--- src/rtl/lane_drain_pkg.sv ---
// Shared types and derived widths for the shortint lane drain block.
package lane_drain_pkg;

    typedef enum logic [1:0] {
        IDLE  = 2'd0,
        DRAIN = 2'd1,
        DONE  = 2'd2
    } state_t;

    // One lane of the source array, as produced by the generator stage.
    typedef shortint lane_t;

    localparam int N_LANES_DEF = 4;
    localparam int W_DEF       = 16;

    // Lane index runs 1..N_LANES, so one extra bit beyond log2 is needed.
    localparam int IDX_W = $clog2(N_LANES_DEF) + 1;
    // Summing N_LANES signed lanes grows by log2(N_LANES) bits, never overflowing.
    localparam int SUM_W = W_DEF + $clog2(N_LANES_DEF);

endpackage

--- src/rtl/shortint_lane_drain_if.sv ---
// Load/stream/status bundle between the lane drain and its neighbours.
interface shortint_lane_drain_if #(
    parameter int N_LANES = 4,
    parameter int W       = 16
);
    localparam int IDX_BITS = $clog2(N_LANES) + 1;
    localparam int SUM_BITS = W + $clog2(N_LANES);

    logic                       load;
    shortint                    lanes_in [1:N_LANES];
    logic                       busy;
    logic                       out_valid;
    logic                       out_ready;
    logic signed [W-1:0]        out_data;
    logic [IDX_BITS-1:0]        out_idx;
    logic                       out_last;
    logic signed [SUM_BITS-1:0] sum_out;
    logic                       sum_valid;
    logic                       err_overrun;

    // Drain side: takes the load, drives the lane stream and the sum.
    modport master (
        input  load, lanes_in, out_ready,
        output busy, out_valid, out_data, out_idx, out_last,
               sum_out, sum_valid, err_overrun
    );

    // Producer/consumer side.
    modport slave (
        output load, lanes_in, out_ready,
        input  busy, out_valid, out_data, out_idx, out_last,
               sum_out, sum_valid, err_overrun
    );

endinterface

--- src/rtl/lane_sum_acc.sv ---
// Signed running-sum accumulator with clear and add-enable.
module lane_sum_acc #(
    parameter int W     = 16,
    parameter int SUM_W = 18
) (
    input  logic                    clk,
    input  logic                    rst_n,
    input  logic                    clr,
    input  logic                    add,
    input  logic signed [W-1:0]     lane,
    output logic signed [SUM_W-1:0] sum_next
);

    logic signed [SUM_W-1:0] acc_r;
    logic signed [SUM_W-1:0] lane_ext_s;
    logic signed [SUM_W-1:0] acc_nxt_s;

    // Sign-extend the lane and form the total that would include it.
    always_comb begin
        lane_ext_s = {{(SUM_W-W){lane[W-1]}}, lane};
        sum_next   = acc_r + lane_ext_s;
        if (clr) begin
            acc_nxt_s = '0;
        end else if (add) begin
            acc_nxt_s = sum_next;
        end else begin
            acc_nxt_s = acc_r;
        end
    end

    // Accumulator register.
    always_ff @(posedge clk or negedge rst_n) begin
        if (!rst_n) begin
            acc_r <= '0;
        end else begin
            acc_r <= acc_nxt_s;
        end
    end

endmodule

--- src/rtl/shortint_lane_drain.sv ---
// Captures a shortint lane array on load and drains it one lane per cycle,
// lowest index first, then pulses the signed sum of all lanes.
module shortint_lane_drain
    import lane_drain_pkg::*;
#(
    parameter int N_LANES = 4,
    parameter int W       = 16
) (
    input  logic                  clk,
    input  logic                  rst_n,
    shortint_lane_drain_if.master bus
);

    localparam int IDX_BITS = $clog2(N_LANES) + 1;
    localparam int SUM_BITS = W + $clog2(N_LANES);
    localparam logic [IDX_BITS-1:0] IDX_FIRST = IDX_BITS'(1);
    localparam logic [IDX_BITS-1:0] IDX_LAST  = IDX_BITS'(N_LANES);

    state_t                     state_r;
    logic signed [W-1:0]        hold_r [1:N_LANES];
    logic                       busy_r;
    logic                       out_valid_r;
    logic signed [W-1:0]        out_data_r;
    logic [IDX_BITS-1:0]        out_idx_r;
    logic                       out_last_r;
    logic signed [SUM_BITS-1:0] sum_out_r;
    logic                       sum_valid_r;
    logic                       err_overrun_r;

    logic                       start_s;
    logic                       beat_s;
    logic [IDX_BITS-1:0]        idx_nxt_s;
    logic signed [SUM_BITS-1:0] sum_next_s;

    // A load is taken in IDLE or DONE; a beat is a handshake while draining.
    // out_valid is high for the whole of DRAIN, so the beat is just out_ready there.
    always_comb begin
        start_s   = 1'b0;
        beat_s    = 1'b0;
        idx_nxt_s = out_idx_r + IDX_FIRST;
        if ((state_r == IDLE) || (state_r == DONE)) begin
            start_s = bus.load;
        end else begin
            start_s = 1'b0;
        end
        if (state_r == DRAIN) begin
            beat_s = bus.out_ready;
        end else begin
            beat_s = 1'b0;
        end
    end

    lane_sum_acc #(
        .W     (W),
        .SUM_W (SUM_BITS)
    ) u_acc (
        .clk      (clk),
        .rst_n    (rst_n),
        .clr      (start_s),
        .add      (beat_s),
        .lane     (out_data_r),
        .sum_next (sum_next_s)
    );

    // Control FSM with registered stream, sum and status outputs.
    always_ff @(posedge clk or negedge rst_n) begin
        if (!rst_n) begin
            state_r       <= IDLE;
            for (int i = 1; i <= N_LANES; i++) begin
                hold_r[i] <= '0;
            end
            busy_r        <= 1'b0;
            out_valid_r   <= 1'b0;
            out_data_r    <= '0;
            out_idx_r     <= IDX_FIRST;
            out_last_r    <= 1'b0;
            sum_out_r     <= '0;
            sum_valid_r   <= 1'b0;
            err_overrun_r <= 1'b0;
        end else begin
            sum_valid_r <= 1'b0;
            if (start_s) begin
                for (int i = 1; i <= N_LANES; i++) begin
                    hold_r[i] <= W'(bus.lanes_in[i]);
                end
                out_data_r    <= W'(bus.lanes_in[1]);
                out_idx_r     <= IDX_FIRST;
                out_last_r    <= (N_LANES == 1);
                out_valid_r   <= 1'b1;
                busy_r        <= 1'b1;
                err_overrun_r <= 1'b0;
                state_r       <= DRAIN;
            end else begin
                case (state_r)
                    IDLE: begin
                        busy_r <= 1'b0;
                    end
                    DRAIN: begin
                        // A load here would clobber lanes still being drained.
                        if (bus.load) begin
                            err_overrun_r <= 1'b1;
                        end
                        if (beat_s) begin
                            if (out_idx_r == IDX_LAST) begin
                                out_valid_r <= 1'b0;
                                out_last_r  <= 1'b0;
                                sum_out_r   <= sum_next_s;
                                sum_valid_r <= 1'b1;
                                state_r     <= DONE;
                            end else begin
                                out_idx_r  <= idx_nxt_s;
                                out_data_r <= hold_r[idx_nxt_s];
                                out_last_r <= (idx_nxt_s == IDX_LAST);
                            end
                        end
                    end
                    DONE: begin
                        busy_r  <= 1'b0;
                        state_r <= IDLE;
                    end
                    default: begin
                        busy_r      <= 1'b0;
                        out_valid_r <= 1'b0;
                        out_last_r  <= 1'b0;
                        state_r     <= IDLE;
                    end
                endcase
            end
        end
    end

    assign bus.busy        = busy_r;
    assign bus.out_valid   = out_valid_r;
    assign bus.out_data    = out_data_r;
    assign bus.out_idx     = out_idx_r;
    assign bus.out_last    = out_last_r;
    assign bus.sum_out     = sum_out_r;
    assign bus.sum_valid   = sum_valid_r;
    assign bus.err_overrun = err_overrun_r;

endmodule
--- src/flat_wrapper.sv ---
// flat-port wrapper written by rule: the top's interface ports become plain ports
module shortint_lane_drain_flat import lane_drain_pkg::*;
#(
    parameter int N_LANES = 4,
    parameter int W       = 16
)
  (clk, rst_n, bus_load, bus_lanes_in, bus_out_ready, bus_busy, bus_out_valid, bus_out_data, bus_out_idx, bus_out_last, bus_sum_out, bus_sum_valid, bus_err_overrun);
  shortint_lane_drain_if #(.N_LANES(N_LANES), .W(W)) bus_i ();
  input  logic clk;
  input  logic rst_n;
  input wire logic [$bits(bus_i.load)-1:0] bus_load;
  input wire logic [$bits(bus_i.lanes_in)-1:0] bus_lanes_in;
  input wire logic [$bits(bus_i.out_ready)-1:0] bus_out_ready;
  output wire logic [$bits(bus_i.busy)-1:0] bus_busy;
  output wire logic [$bits(bus_i.out_valid)-1:0] bus_out_valid;
  output wire logic [$bits(bus_i.out_data)-1:0] bus_out_data;
  output wire logic [$bits(bus_i.out_idx)-1:0] bus_out_idx;
  output wire logic [$bits(bus_i.out_last)-1:0] bus_out_last;
  output wire logic [$bits(bus_i.sum_out)-1:0] bus_sum_out;
  output wire logic [$bits(bus_i.sum_valid)-1:0] bus_sum_valid;
  output wire logic [$bits(bus_i.err_overrun)-1:0] bus_err_overrun;
  assign bus_i.load = bus_load;
  assign bus_i.lanes_in = {>>{bus_lanes_in}};
  assign bus_i.out_ready = bus_out_ready;
  assign bus_busy = bus_i.busy;
  assign bus_out_valid = bus_i.out_valid;
  assign bus_out_data = bus_i.out_data;
  assign bus_out_idx = bus_i.out_idx;
  assign bus_out_last = bus_i.out_last;
  assign bus_sum_out = bus_i.sum_out;
  assign bus_sum_valid = bus_i.sum_valid;
  assign bus_err_overrun = bus_i.err_overrun;
  shortint_lane_drain #(.N_LANES(N_LANES), .W(W)) u_core (.clk(clk), .rst_n(rst_n), .bus(bus_i));
endmodule
--- config.mk ---
export PLATFORM = asap7
export DESIGN_NAME = shortint_lane_drain_flat
export DESIGN_NICKNAME = d
export VERILOG_FILES = /design/src/rtl/lane_drain_pkg.sv /design/src/rtl/shortint_lane_drain_if.sv /design/src/rtl/lane_sum_acc.sv /design/src/rtl/shortint_lane_drain.sv /design/src/flat_wrapper.sv
export SDC_FILE = /design/constraint.sdc
export NUM_CORES = 1
export LEC_CHECK = 0
export ABC_AREA = 1
export BUFFER_PORTS_ARGS = -buffer_cell BUFx4_ASAP7_75t_R
export CORE_ASPECT_RATIO = 1.75
export CORE_UTILIZATION = 55
export CORNER = TC
export DETAILED_ROUTE_END_ITERATION = 12
export PLACE_DENSITY_LB_ADDON = 0.25
export SYNTH_ARGS = -nofsm -noshare
export SYNTH_HDL_FRONTEND = slang
export SYNTH_HIERARCHICAL = 1
export SYNTH_MINIMUM_KEEP_SIZE = 0
export SYNTH_SLANG_ARGS = --single-unit
--- constraint.sdc ---
# times in ps, capacitances in fF
create_clock -name clk -period 676 [get_ports clk]
set_clock_uncertainty 20 [all_clocks]
set_input_delay 33.8 -clock clk [delete_from_list [all_inputs] [get_ports clk]]
set_output_delay 33.8 -clock clk [all_outputs]
set_load 2 [all_outputs]
### After elaboration in Yosys (flattened, before gate mapping)

Cells that the tools add are included.

* input port bits: 68
* bits in registers: 126
* output and inout bits: 42
* word-level logic and storage cells: 77

* add/subtract/negate cells: 2
* magnitude comparators: 1
* bitwise gates (word level): 2
* mux-type cells: 36
* eq/ne operators: 10
* reduce and logical (&&, ||, !) cells: 12

Operators by type and width (count)
* 16-bit two-way mux: 6
* 16-bit binary-select mux with 3-bit select: 1
* 18-bit two-way mux: 2
* 18-bit by 16-bit adder with 18-bit output: 1
* 1-bit two-way mux: 17
* 3-bit two-way mux: 4
* 3-bit AND reduction: 3
* 2-bit by 1-bit inequality test with 1-bit output (second input constant): 4
* 3-bit equality test (second input constant): 2
* 2-bit two-way mux: 3
* 2-bit nonzero test: 3
* 4-bit greater-or-equal comparator (second input constant): 1
* 3-bit NOT with 4-bit output: 1
* 1-bit one-hot mux with 2 select lines: 2
* 2-bit one-hot mux with 2 select lines: 1
* 2-bit AND reduction: 2
* 4-bit AND reduction: 1
* 3-bit by 1-bit adder with 3-bit output (second input constant): 1
* 3-bit by 1-bit inequality test with 1-bit output (second input constant): 1
* 3-bit by 2-bit inequality test with 1-bit output (second input constant): 1
* 2-bit by 1-bit equality test with 1-bit output (second input constant): 1
* 2-bit equality test (second input constant): 1
* 2-bit zero test: 1
* 2-bit OR reduction: 1
* 2 further kinds: 2

### Depth between registers and ports, before layout

Gate-level depths: netlist of the first run.

* word-level depth: 9
* depth in mapped cells: 13
* depth with buffers taken out: 13

### Hierarchy

The synthesis of the first run kept the hierarchy.

By module, submodules not included
* shortint_lane_drain: area each 81.721 um2, cells an instance 581, sequential area each 40.941 um2, times used 1
* lane_sum_acc: area each 29.204 um2, cells an instance 243, sequential area each 6.823 um2, times used 1

### Worst setup path after synthesis of the first run

No wires, ideal clock.

* kind: reg2reg
* start point: register u_core.out_data_r[0], in the netlist u_core/bus.out_data[0]
* end point: register u_core.sum_out_r[16], in the netlist u_core/bus.sum_out[16]
* library setup time: 19.0 ps
* period minus slack after synthesis: 346.3 ps
* arrival time: 307.3 ps
* path buffers: 0
* required time: 637.0 ps
* path slack: 329.7 ps
* cell stages (with the launch flop): 14
* cell sequence: DFFASRHQNx1 -> INVx1 -> NAND2x1 -> INVx1 -> FAx1 -> INVx1 -> NAND2x1 -> AOI21x1 -> NAND2x1 -> AOI21x1 -> AOI21x1 -> XOR2x2 -> INVx1 -> AO21x1

* word-level cells in the longest chain between the ends: 1

RTL lines
* start: declaration: RTL line shortint_lane_drain.sv:23 `logic signed [W-1:0] out_data_r;`
* start signal: assignment: RTL line shortint_lane_drain.sv:86 `out_data_r <= W'(bus.lanes_in[1]);`
* start signal: assignment: RTL line shortint_lane_drain.sv:112 `out_data_r <= hold_r[idx_nxt_s];`
* 18-bit by 16-bit adder with 18-bit output: RTL line lane_sum_acc.sv:21 `sum_next = acc_r + lane_ext_s;`
* net u_core.sum_next_s[16]: RTL line shortint_lane_drain.sv:33 `logic signed [SUM_BITS-1:0] sum_next_s;`
* end signal: assignment: RTL line shortint_lane_drain.sv:107 `sum_out_r <= sum_next_s;`
* end: declaration: RTL line shortint_lane_drain.sv:26 `logic signed [SUM_BITS-1:0] sum_out_r;`

The timed path passes the listed nets, and every way through them passes these cells.
A chain may end at the register's enable or synchronous reset.

### Worst setup path in the final report of the first run

* start point: register u_core.state_r[0]
* end point: register u_core.out_data_r[0], in the netlist u_core/bus.out_data[0]

* word-level cells in the longest chain between the ends: 5
* elaborated cells between the ends (all ways): 11
* classes of those cells: 3 x eq/ne; 3 x mux; 5 x reduce/logical

RTL lines
* start: declaration: RTL line shortint_lane_drain.sv:19 `state_t state_r;`
* start signal: assignment: RTL line shortint_lane_drain.sv:68 `state_r <= IDLE;`
* start signal: assignment: RTL line shortint_lane_drain.sv:92 `state_r <= DRAIN;`
* start signal: assignment: RTL line shortint_lane_drain.sv:109 `state_r <= DONE;`
* 2-bit equality test / 2-bit zero test (equally long branches): RTL line shortint_lane_drain.sv:41 `if ((state_r == IDLE) || (state_r == DONE)) begin`
* 1-bit logical OR: RTL line shortint_lane_drain.sv:41
* 1-bit two-way mux: RTL line shortint_lane_drain.sv:41
* 2-bit by 1-bit inequality test with 1-bit output (no line) / 2-bit nonzero test (equally long branches)
* 3-bit AND reduction (no line)

Parallel ways exist; a longest one is shown, timed or not.

==> results of run 1 <==
-- power by group through the flow --
stage	registers (mW)	clock network (mW)	logic [mW]
2_1_floorplan	0.430	0	0.786
3_3_place_gp	0.441	0	0.918
3_5_place_dp	0.442	0	0.928
4_1_cts	0.438	0.245	0.963
5_1_grt	0.445	0.253	1.01
6_report	0.439	0.245	0.964
-- critical path: cells and delay by family (launching register included) --
| family | cells | cell delay, ps |
|---|---|---|
| AOI/OAI and AO/OA | 2 | 120 |
| DFF | 1 | 123 |
| and+or+nand+nor | 2 | 102 |
| buffers and inverters | 1 | 64 |
-- Yosys cell counts, drive strengths merged --
cell       number  share of area, %
NAND3           4              0.58
AOI21          70               7.4
BUF            39               3.0
OAI22           3              0.39
TIEHI           2             0.079
MAJ             2              0.24
DFFASRHQN     126                43
OA21            1             0.092
AO22           11               1.4
OR3             3              0.24
NAND2          88               7.1
NOR3            2              0.29
OAI21          77               8.1
AND2            7              0.55
FA              1              0.18
XNOR2          11               1.7
NOR2           98               8.0
XOR2           21               3.0
OR2             2              0.16
OA22            1              0.13
INV           151               6.1
AO21           71               5.6
AND3           33               2.6
-- state kept, by name, indices dropped and copies added (netlist names) --
signal and cells:
u_core/hold_r 64, u_core/bus.sum_out 18, u_core/u_acc/acc_r 18, u_core/bus.out_data 16, u_core/bus.out_idx 3, u_core/state_r 2, u_core/bus.busy 1, u_core/bus.err_overrun 1
u_core/bus.out_last 1, u_core/bus.out_valid 1, u_core/bus.sum_valid 1
-- logic make-up (layout without fill, tap and decap cells) --
kind of cell               Yosys count  count (layout)  synth area share (%)
DFF                                126             126                 43.06
other                                2             126               0.07886
buffers and inverters              190             468                 9.122
AOI/OAI and AO/OA                  234             234                 23.04
xor gates and xnor gates            32              32                 4.719
adders and majority gates            3               3                0.4206
and+or+nand+nor                    237             237                 19.56
-- area by class of cell --
| class | count | area [um2] | area share (%) |
|---|---|---|---|
| clock buffer | 30 | 5.351 | 3.646 |
| clock inverter | 2 | 0.1458 | 0.09934 |
| inverter | 151 | 6.809 | 4.639 |
| multi-input combinational | 506 | 52.95 | 36.08 |
| sequential | 126 | 47.76 | 32.55 |
| tap | 138 | 4.024 | 2.742 |
| tie | 126 | 5.511 | 3.755 |
| timing repair buffer | 285 | 24.20 | 16.49 |
-- stage by stage --
step	util [%]	hold WS, ps	instance area, um2	cells
2_1_floorplan	-	-12.87	116.3	948
3_3_place_gp	64.57	38.29	128.6	1161
3_5_place_dp	64.65	38.20	128.8	1162
4_1_cts	73.64	0.3771	146.7	1363
5_1_grt	73.68	0.6977	146.8	1364
6_report	73.68	5.106	146.8	1364
-- worst min-delay path by stage --
stage                              from                     to  slack, ps  cells after the start
floorplan                         rst_n  u_core/bus.out_idx[0]        -13                      0
global placement      u_core/hold_r[49]      u_core/hold_r[49]         38                      1
detailed placement  u_core/bus.out_last    u_core/bus.out_last         38                      1
CTS                    bus_lanes_in[47]      u_core/hold_r[47]        0.4                      5
global route           bus_lanes_in[36]      u_core/hold_r[36]        0.7                      5
finish                 bus_lanes_in[46]      u_core/hold_r[46]          5                      5
-- metal layers --
| layer | vias to the layer above | wire length, um |
|---|---|---|
| M1 | 3228 | - |
| M5 | 0 | 98 |
| M6 | 0 | 0 |
| M2 | 4542 | 741 |
| M4 | 92 | 189 |
| M7 | - | 0 |
| M3 | 487 | 1406 |
==> flow_summary.html, run 1 <==
<table>
<tr><th>Metric</th><th>Value</th></tr>
<tr><th colspan="2">Run status</th></tr>
<tr><td>Status</td><td>finished, final reports clean</td></tr>
<tr><th colspan="2">Timing</th></tr>
<tr><td>Final Hold Vio Count</td><td>0</td></tr>
<tr><td>Finish-stage setup viols</td><td>0</td></tr>
<tr><td>Final worst-path setup slack</td><td>230.4 ps</td></tr>
<tr><td>RSZ-0062 raised after global routing</td><td>no</td></tr>
<tr><td>Number of max-slew violations in the final report</td><td>0</td></tr>
<tr><td>Max-Slew Margin vs Limit</td><td>30.91%</td></tr>
<tr><td>Upper clock frequency limit</td><td>2.244 GHz</td></tr>
<tr><td>Post-route clock period utilization</td><td>65.92%</td></tr>
<tr><td>Total negative slack</td><td>0 ps</td></tr>
<tr><td>Min cycle time layout</td><td>445.6 ps</td></tr>
<tr><td>Transition time at the pin with the least slew margin</td><td>221.1 ps</td></tr>
<tr><th colspan="2">Floorplanning</th></tr>
<tr><td>Die width</td><td>12.74 um</td></tr>
<tr><td># rows</td><td>69</td></tr>
<tr><td>Die span in y</td><td>20.79 um</td></tr>
<tr><td>Initial standard-cell utilization of the core</td><td>55.69%</td></tr>
<tr><td>Core area</td><td>199.2 um2</td></tr>
<tr><td>I/O pin count</td><td>110</td></tr>
<tr><td>Die ar.</td><td>264.7 um2</td></tr>
<tr><th colspan="2">Worst hold path</th></tr>
<tr><td>Hold WC Path Type</td><td>in2reg</td></tr>
<tr><th colspan="2">Critical path</th></tr>
<tr><td>Stage delay of the slowest cell on the critical path</td><td>123 ps</td></tr>
<tr><td>Highest fanout seen on the critical path</td><td>35</td></tr>
<tr><td>RR Startpoint</td><td>u_core/state_r[0]</td></tr>
<tr><td>Critical Path Sink Type</td><td>register</td></tr>
<tr><td>Data required, critical path</td><td>734 ps</td></tr>
<tr><td>Internal reg-to-reg setup slack</td><td>230 ps</td></tr>
<tr><td>Critical path launch point type</td><td>register</td></tr>
<tr><td>Worst setup path endpoint</td><td>u_core/bus.out_data[0]</td></tr>
<tr><td>Critical path class</td><td>reg2reg</td></tr>
<tr><td>Slowest cell on crit path</td><td>DFFASRHQNx1_ASAP7_75t_R</td></tr>
<tr><td>Worst setup path startpoint</td><td>u_core/state_r[0]</td></tr>
<tr><td>Arrival time at the worst endpoint</td><td>503 ps</td></tr>
<tr><td>Critical path, cell by cell</td><td>AND2x2 &gt; INVx2 &gt; OAI21x1 &gt; NOR2x1 &gt; AOI21x1</td></tr>
<tr><td>Capture point of the worst reg-to-reg path</td><td>u_core/bus.out_data[0]</td></tr>
<tr><td>Worst r2r path cells</td><td>5</td></tr>
<tr><th colspan="2">Route</th></tr>
<tr><td>Pre-antenna DRT Iters</td><td>3</td></tr>
<tr><td>Initial DRC Count</td><td>97</td></tr>
<tr><td>DR WL/cell</td><td>1.785 um</td></tr>
<tr><td>Remaining antenna violation count</td><td>0</td></tr>
<tr><td>Avg Vias per Cell</td><td>6.121</td></tr>
<tr><td>Vias after detailed routing</td><td>8349</td></tr>
<tr><td>Number of remaining DRC errors</td><td>0</td></tr>
<tr><td>Total routed wirelength</td><td>2435 um</td></tr>
<tr><th colspan="2">Synth</th></tr>
<tr><td>Synthesized area per cell</td><td>0.1346 um2</td></tr>
<tr><td>Cells after Synth</td><td>824</td></tr>
<tr><td>Count of unique library cells instantiated by Yosys</td><td>34</td></tr>
<tr><td>Post-Synthesis Cell Area</td><td>110.9 um2</td></tr>
<tr><td>Synth Warn #</td><td>34</td></tr>
<tr><td>Register area share after synthesis</td><td>43.06%</td></tr>
<tr><td>Number of flip-flops and latches in the synthesized netlist</td><td>126</td></tr>
<tr><th colspan="2">Power and ir drop</th></tr>
<tr><td>Combinational fraction of design power</td><td>58.5%</td></tr>
<tr><td>Peak ir drop on the vdd network</td><td>0.005544 V</td></tr>
<tr><td>Total power divided by cell area</td><td>11230 mW/mm2</td></tr>
<tr><td>Int Power</td><td>935.5 uW</td></tr>
<tr><td>Fraction of power consumed by sequential logic</td><td>26.6%</td></tr>
<tr><td>Design Power</td><td>1.648 mW</td></tr>
<tr><td>Sw frac</td><td>43.23%</td></tr>
<tr><td>Clock Power Share</td><td>14.9%</td></tr>
<tr><td>Leakage power</td><td>100.7 nW</td></tr>
<tr><td>Sw Pwr</td><td>712.4 uW</td></tr>
<tr><th colspan="2">Placement</th></tr>
<tr><td>DPL Wire Length</td><td>1689 um</td></tr>
<tr><td>Dpl ws</td><td>235.8 ps</td></tr>
<tr><td>RePlAce Congestion</td><td>0.5719</td></tr>
<tr><td>I/O Buffers</td><td>109</td></tr>
<tr><th colspan="2">GRT</th></tr>
<tr><td>GR M4 Demand/Resource</td><td>2.981%</td></tr>
<tr><td>Global-route track usage on M3</td><td>27.46%</td></tr>
<tr><td>Wire length of the first global-routing pass</td><td>3911 um</td></tr>
<tr><td>Via count of the first global-routing pass</td><td>8119</td></tr>
<tr><td>M2 demand-to-capacity share in global routing</td><td>21.96%</td></tr>
<tr><td>Overflow after GRT</td><td>0</td></tr>
<tr><td>Most Used Layer, Global Route</td><td>M3</td></tr>
<tr><td>Gr usage total</td><td>11.67%</td></tr>
<tr><td>Largest net degree at the start of global routing</td><td>63</td></tr>
<tr><th colspan="2">Cells and area</th></tr>
<tr><td>Fraction of layout instances using a drive strength above 1</td><td>31.16%</td></tr>
<tr><td>Filler cells</td><td>1036</td></tr>
<tr><td>Commonest non-fill, non-tap cells in the layout</td><td>BUFx2_ASAP7_75t_R (173), INVx1_ASAP7_75t_R (138), DFFASRHQNx1_ASAP7_75t_R (126), TIEHIx1_ASAP7_75t_R (126), BUFx4_ASAP7_75t_R (110)</td></tr>
<tr><td>Area overhead of the layout relative to synthesis</td><td>32.31%</td></tr>
<tr><td>Number of inserted diodes</td><td>0</td></tr>
<tr><td>Commonest non-fill, non-tap cell in the layout</td><td>BUFx2_ASAP7_75t_R</td></tr>
<tr><td>Final Net Count</td><td>1282</td></tr>
<tr><th colspan="2">Clocking</th></tr>
<tr><td>Clock tree from TritonCTS</td><td>done</td></tr>
<tr><td>Register clock-pin slew on the reported worst setup and hold paths</td><td>14 ps</td></tr>
<tr><td>H-tree lvl count</td><td>4</td></tr>
<tr><td>Cell at the root of the clock tree</td><td>BUFx4_ASAP7_75t_R</td></tr>
<tr><td>Number of buffers inserted to repair setup after CTS</td><td>0</td></tr>
<tr><td>Inserted Clock Buffers</td><td>17</td></tr>
<tr><td>Clock tree sinks</td><td>126</td></tr>
<tr><td>Clk Latency, worst-skew pair</td><td>86 ps</td></tr>
<tr><td>Worst-case clock buffer depth</td><td>2</td></tr>
<tr><td>Cts hold-fix bufs</td><td>169</td></tr>
<tr><th colspan="2">Job</th></tr>
<tr><td>Max-Cap Viols</td><td>0</td></tr>
</table>
Note: power is estimated with default switching activity, not from simulation.
==> inputs of run 2 (changes only) <==
==> constraint.sdc (replaced) <==
# times in ps, capacitances in fF
create_clock -name clk -period 413 [get_ports clk]
set_clock_uncertainty 20 [all_clocks]
set_input_delay 20.65 -clock clk [delete_from_list [all_inputs] [get_ports clk]]
set_output_delay 20.65 -clock clk [all_outputs]
set_load 2 [all_outputs]
==> flow_summary.html, run 2 (synthesis gave the netlist of run 1 again) <==
<table>
<tr><th>Metric</th><th>Value</th></tr>
<tr><th colspan="2">GRT</th></tr>
<tr><td>Gr usage total</td><td>12.40% (+0.73 points)</td></tr>
<tr><td>Overflow after GRT</td><td>0 (unchanged)</td></tr>
<tr><td>Via count of the first global-routing pass</td><td>8652 (+6.6%)</td></tr>
<tr><td>Largest net degree at the start of global routing</td><td>52 (-17%)</td></tr>
<tr><td>Wire length of the first global-routing pass</td><td>4188 um (+7.1%)</td></tr>
<tr><th colspan="2">Clocking</th></tr>
<tr><td>Register clock-pin slew on the reported worst setup and hold paths</td><td>14 ps (about the same)</td></tr>
<tr><td>Cell at the root of the clock tree</td><td>BUFx4_ASAP7_75t_R</td></tr>
<tr><td>H-tree lvl count</td><td>4 (unchanged)</td></tr>
<tr><td>Cts hold-fix bufs</td><td>231 (+37%)</td></tr>
<tr><td>Worst-case clock buffer depth</td><td>2 (unchanged)</td></tr>
<tr><td>Gates resized, CTS repair</td><td>0</td></tr>
<tr><td>Clk Latency, worst-skew pair</td><td>87 ps (about the same)</td></tr>
<tr><td>Clock tree sinks</td><td>126 (unchanged)</td></tr>
<tr><td>Inserted Clock Buffers</td><td>17 (unchanged)</td></tr>
<tr><td>Clock tree from TritonCTS</td><td>done</td></tr>
<tr><td>Number of buffers inserted to repair setup after CTS</td><td>0 (unchanged)</td></tr>
<tr><th colspan="2">Floorplanning</th></tr>
<tr><td>Die width</td><td>12.74 um (unchanged)</td></tr>
<tr><td>I/O pin count</td><td>110 (unchanged)</td></tr>
<tr><td># rows</td><td>69 (unchanged)</td></tr>
<tr><td>Die ar.</td><td>264.7 um2 (unchanged)</td></tr>
<tr><td>Die span in y</td><td>20.79 um (unchanged)</td></tr>
<tr><td>Core area</td><td>199.2 um2 (unchanged)</td></tr>
<tr><td>Initial standard-cell utilization of the core</td><td>55.69% (unchanged)</td></tr>
<tr><th colspan="2">Route</th></tr>
<tr><td>Initial DRC Count</td><td>152 (+57%)</td></tr>
<tr><td>Number of remaining DRC errors</td><td>0 (unchanged)</td></tr>
<tr><td>Total routed wirelength</td><td>2590 um (+6.4%)</td></tr>
<tr><td>Avg Vias per Cell</td><td>6.103 (-0.29%)</td></tr>
<tr><td>Remaining antenna violation count</td><td>0 (unchanged)</td></tr>
<tr><td>Pre-antenna DRT Iters</td><td>4 (+1)</td></tr>
<tr><td>DR WL/cell</td><td>1.805 um (+1.1%)</td></tr>
<tr><td>Vias after detailed routing</td><td>8758 (+4.9%)</td></tr>
<tr><th colspan="2">Power and ir drop</th></tr>
<tr><td>Leakage power</td><td>108.4 nW (+7.6%)</td></tr>
<tr><td>Design Power</td><td>2.776 mW (+68%)</td></tr>
<tr><td>Sw Pwr</td><td>1.189 mW (+67%)</td></tr>
<tr><td>Total power divided by cell area</td><td>18210 mW/mm2 (+62%)</td></tr>
<tr><td>Peak ir drop on the vdd network</td><td>0.008850 V (+60%)</td></tr>
<tr><td>Sw frac</td><td>42.82% (-0.41 points)</td></tr>
<tr><td>Fraction of power consumed by sequential logic</td><td>26.2% (-0.4 points)</td></tr>
<tr><td>Clock Power Share</td><td>15.5% (+0.6 points)</td></tr>
<tr><td>Int Power</td><td>1.587 mW (+70%)</td></tr>
<tr><td>Combinational fraction of design power</td><td>58.3% (-0.2 points)</td></tr>
<tr><th colspan="2">Critical path</th></tr>
<tr><td>Arrival time at the worst endpoint</td><td>408 ps (-95 ps)</td></tr>
<tr><td>Highest fanout seen on the critical path</td><td>37 (+5.7%)</td></tr>
<tr><td>Critical Path Sink Type</td><td>register</td></tr>
<tr><td>Worst setup path startpoint</td><td>u_core/bus.out_idx[0]</td></tr>
<tr><td>Internal reg-to-reg setup slack</td><td>49 ps (-182 ps)</td></tr>
<tr><td>Critical path launch point type</td><td>register</td></tr>
<tr><td>Worst r2r path cells</td><td>5 (unchanged)</td></tr>
<tr><td>RR Startpoint</td><td>u_core/bus.out_idx[0]</td></tr>
<tr><td>Critical path class</td><td>reg2reg</td></tr>
<tr><td>Capture point of the worst reg-to-reg path</td><td>u_core/bus.sum_out[4]</td></tr>
<tr><td>Data required, critical path</td><td>457 ps (-277 ps)</td></tr>
<tr><th colspan="2">Worst hold path</th></tr>
<tr><td>Critical hold path startpoint</td><td>bus_lanes_in[49]</td></tr>
<tr><td>Hold Path Sink</td><td>u_core/bus.out_data[1]</td></tr>
<tr><td>Hold WC Path Type</td><td>in2reg</td></tr>
<tr><td>Number of stages on the worst hold path</td><td>7 (+2)</td></tr>
<tr><th colspan="2">Cells and area</th></tr>
<tr><td>Commonest non-fill, non-tap cells in the layout</td><td>BUFx2_ASAP7_75t_R (235), INVx1_ASAP7_75t_R (138), DFFASRHQNx1_ASAP7_75t_R (126), TIEHIx1_ASAP7_75t_R (126), BUFx4_ASAP7_75t_R (110)</td></tr>
<tr><td>Filler cells</td><td>912 (-12%)</td></tr>
<tr><td>Number of inserted diodes</td><td>0 (unchanged)</td></tr>
<tr><td>Fraction of layout instances using a drive strength above 1</td><td>34.93% (+3.8 points)</td></tr>
<tr><td>Flip-flop count of the largest register after layout</td><td>64 (unchanged)</td></tr>
<tr><td>Biggest register</td><td>u_core/hold_r</td></tr>
<tr><td>Area overhead of the layout relative to synthesis</td><td>37.41%</td></tr>
<tr><td>Commonest non-fill, non-tap cell in the layout</td><td>BUFx2_ASAP7_75t_R</td></tr>
<tr><td>Final Net Count</td><td>1353 (+5.5%)</td></tr>
<tr><th colspan="2">Timing</th></tr>
<tr><td>Transition time at the pin with the least slew margin</td><td>219.3 ps (-1.738 ps)</td></tr>
<tr><td>RSZ-0062 raised after global routing</td><td>no</td></tr>
<tr><td>Finish-stage setup viols</td><td>0 (unchanged)</td></tr>
<tr><td>Final worst-path setup slack</td><td>48.81 ps (-181.6 ps)</td></tr>
<tr><td>Post-route clock period utilization</td><td>88.18% (+22 points)</td></tr>
<tr><td>Upper clock frequency limit</td><td>2.746 GHz (+22%)</td></tr>
<tr><td>Min cycle time layout</td><td>364.2 ps (-81.41 ps)</td></tr>
<tr><td>Max-Slew Margin vs Limit</td><td>31.45% (+0.54 points)</td></tr>
<tr><td>Minimum hold slack</td><td>4.628 ps (-0.4778 ps)</td></tr>
<tr><td>Total negative slack</td><td>0 ps (unchanged)</td></tr>
<tr><td>Final Hold Vio Count</td><td>0 (unchanged)</td></tr>
<tr><td>Number of max-slew violations in the final report</td><td>0 (unchanged)</td></tr>
<tr><th colspan="2">Placement</th></tr>
<tr><td>Dpl ws</td><td>54.36 ps (-181.4 ps)</td></tr>
<tr><td>I/O Buffers</td><td>109 (unchanged)</td></tr>
<tr><td>RePlAce Congestion</td><td>0.5910 (+3.3%)</td></tr>
<tr><td>DPL Wire Length</td><td>1749 um (+3.6%)</td></tr>
<tr><th colspan="2">Run status</th></tr>
<tr><td>Status</td><td>finished, final reports clean</td></tr>
<tr><th colspan="2">Job</th></tr>
<tr><td>Max-Cap Viols</td><td>0 (unchanged)</td></tr>
</table>
[run 2: power by group through the flow]
stage               Sequential (mW)  Clock, mW  Combinational (mW)
floorplan                     0.703          0                1.29
global placement              0.729          0                1.50
detailed placement            0.732          0                1.52
CTS                           0.725      0.430                1.61
global route                  0.735      0.443                1.69
finish                        0.727      0.429                1.62
[run 2: how the worst max path moves through the flow]
| stage | to | slack [ps] | depth (start not counted) |
|---|---|---|---|
| 4_1_cts | u_core/bus.sum_out[16] | 51 | 13 |
| 2_1_floorplan | u_core/bus.sum_out[16] | 67 | 13 |
| 5_1_grt | u_core/bus.sum_out[5] | 34 | 5 |
| 3_5_place_dp | u_core/bus.sum_out[16] | 54 | 13 |
| 6_report | u_core/bus.sum_out[4] | 49 | 5 |
| 3_3_place_gp | u_core/bus.sum_out[16] | 58 | 13 |
[run 2: cell type report]
class / count / area [um2] / share of cell area, %
Tie cell: 126 / 5.511 / 3.616
Inverter: 151 / 6.809 / 4.467
Tap cell: 138 / 4.024 / 2.640
Multi-Input combinational cell: 506 / 52.95 / 34.74
Sequential cell: 126 / 47.76 / 31.34
Clock buffer: 32 / 5.890 / 3.865
Timing Repair Buffer: 356 / 29.47 / 19.33
[run 2: per-layer routing]
layer	routed length [um]	global-route usage [%]	vias to the layer above	part of all wire (%)
M7	0	0	-	0
M6	0	0	0	0
M5	94	3.913	0	3.6
M4	206	2.861	91	8.0
M3	1530	29.65	551	59
M2	760	23.23	4753	29
M1	-	-	3363	-
[run 2: metrics by stage]
| step | instance area, um2 | utilization (%) | instances |
|---|---|---|---|
| 2_1_floorplan | 116.3 | - | 948 |
| 6_report | 152.4 | 76.52 | 1435 |
| 4_1_cts | 152.3 | 76.48 | 1434 |
| 5_1_grt | 152.4 | 76.52 | 1435 |
| 3_3_place_gp | 129.6 | 65.07 | 1171 |
| 3_5_place_dp | 129.6 | 65.07 | 1171 |
[run 2: worst max-delay path, cell delays in order (launching register included)]
cell and delay [ps]:
DFFASRHQNx1_ASAP7_75t_R 98, BUFx6f_ASAP7_75t_R 45, NAND3x1_ASAP7_75t_R 41, NOR2x2_ASAP7_75t_R 78, NOR2x1_ASAP7_75t_R 25, AO21x1_ASAP7_75t_R 21
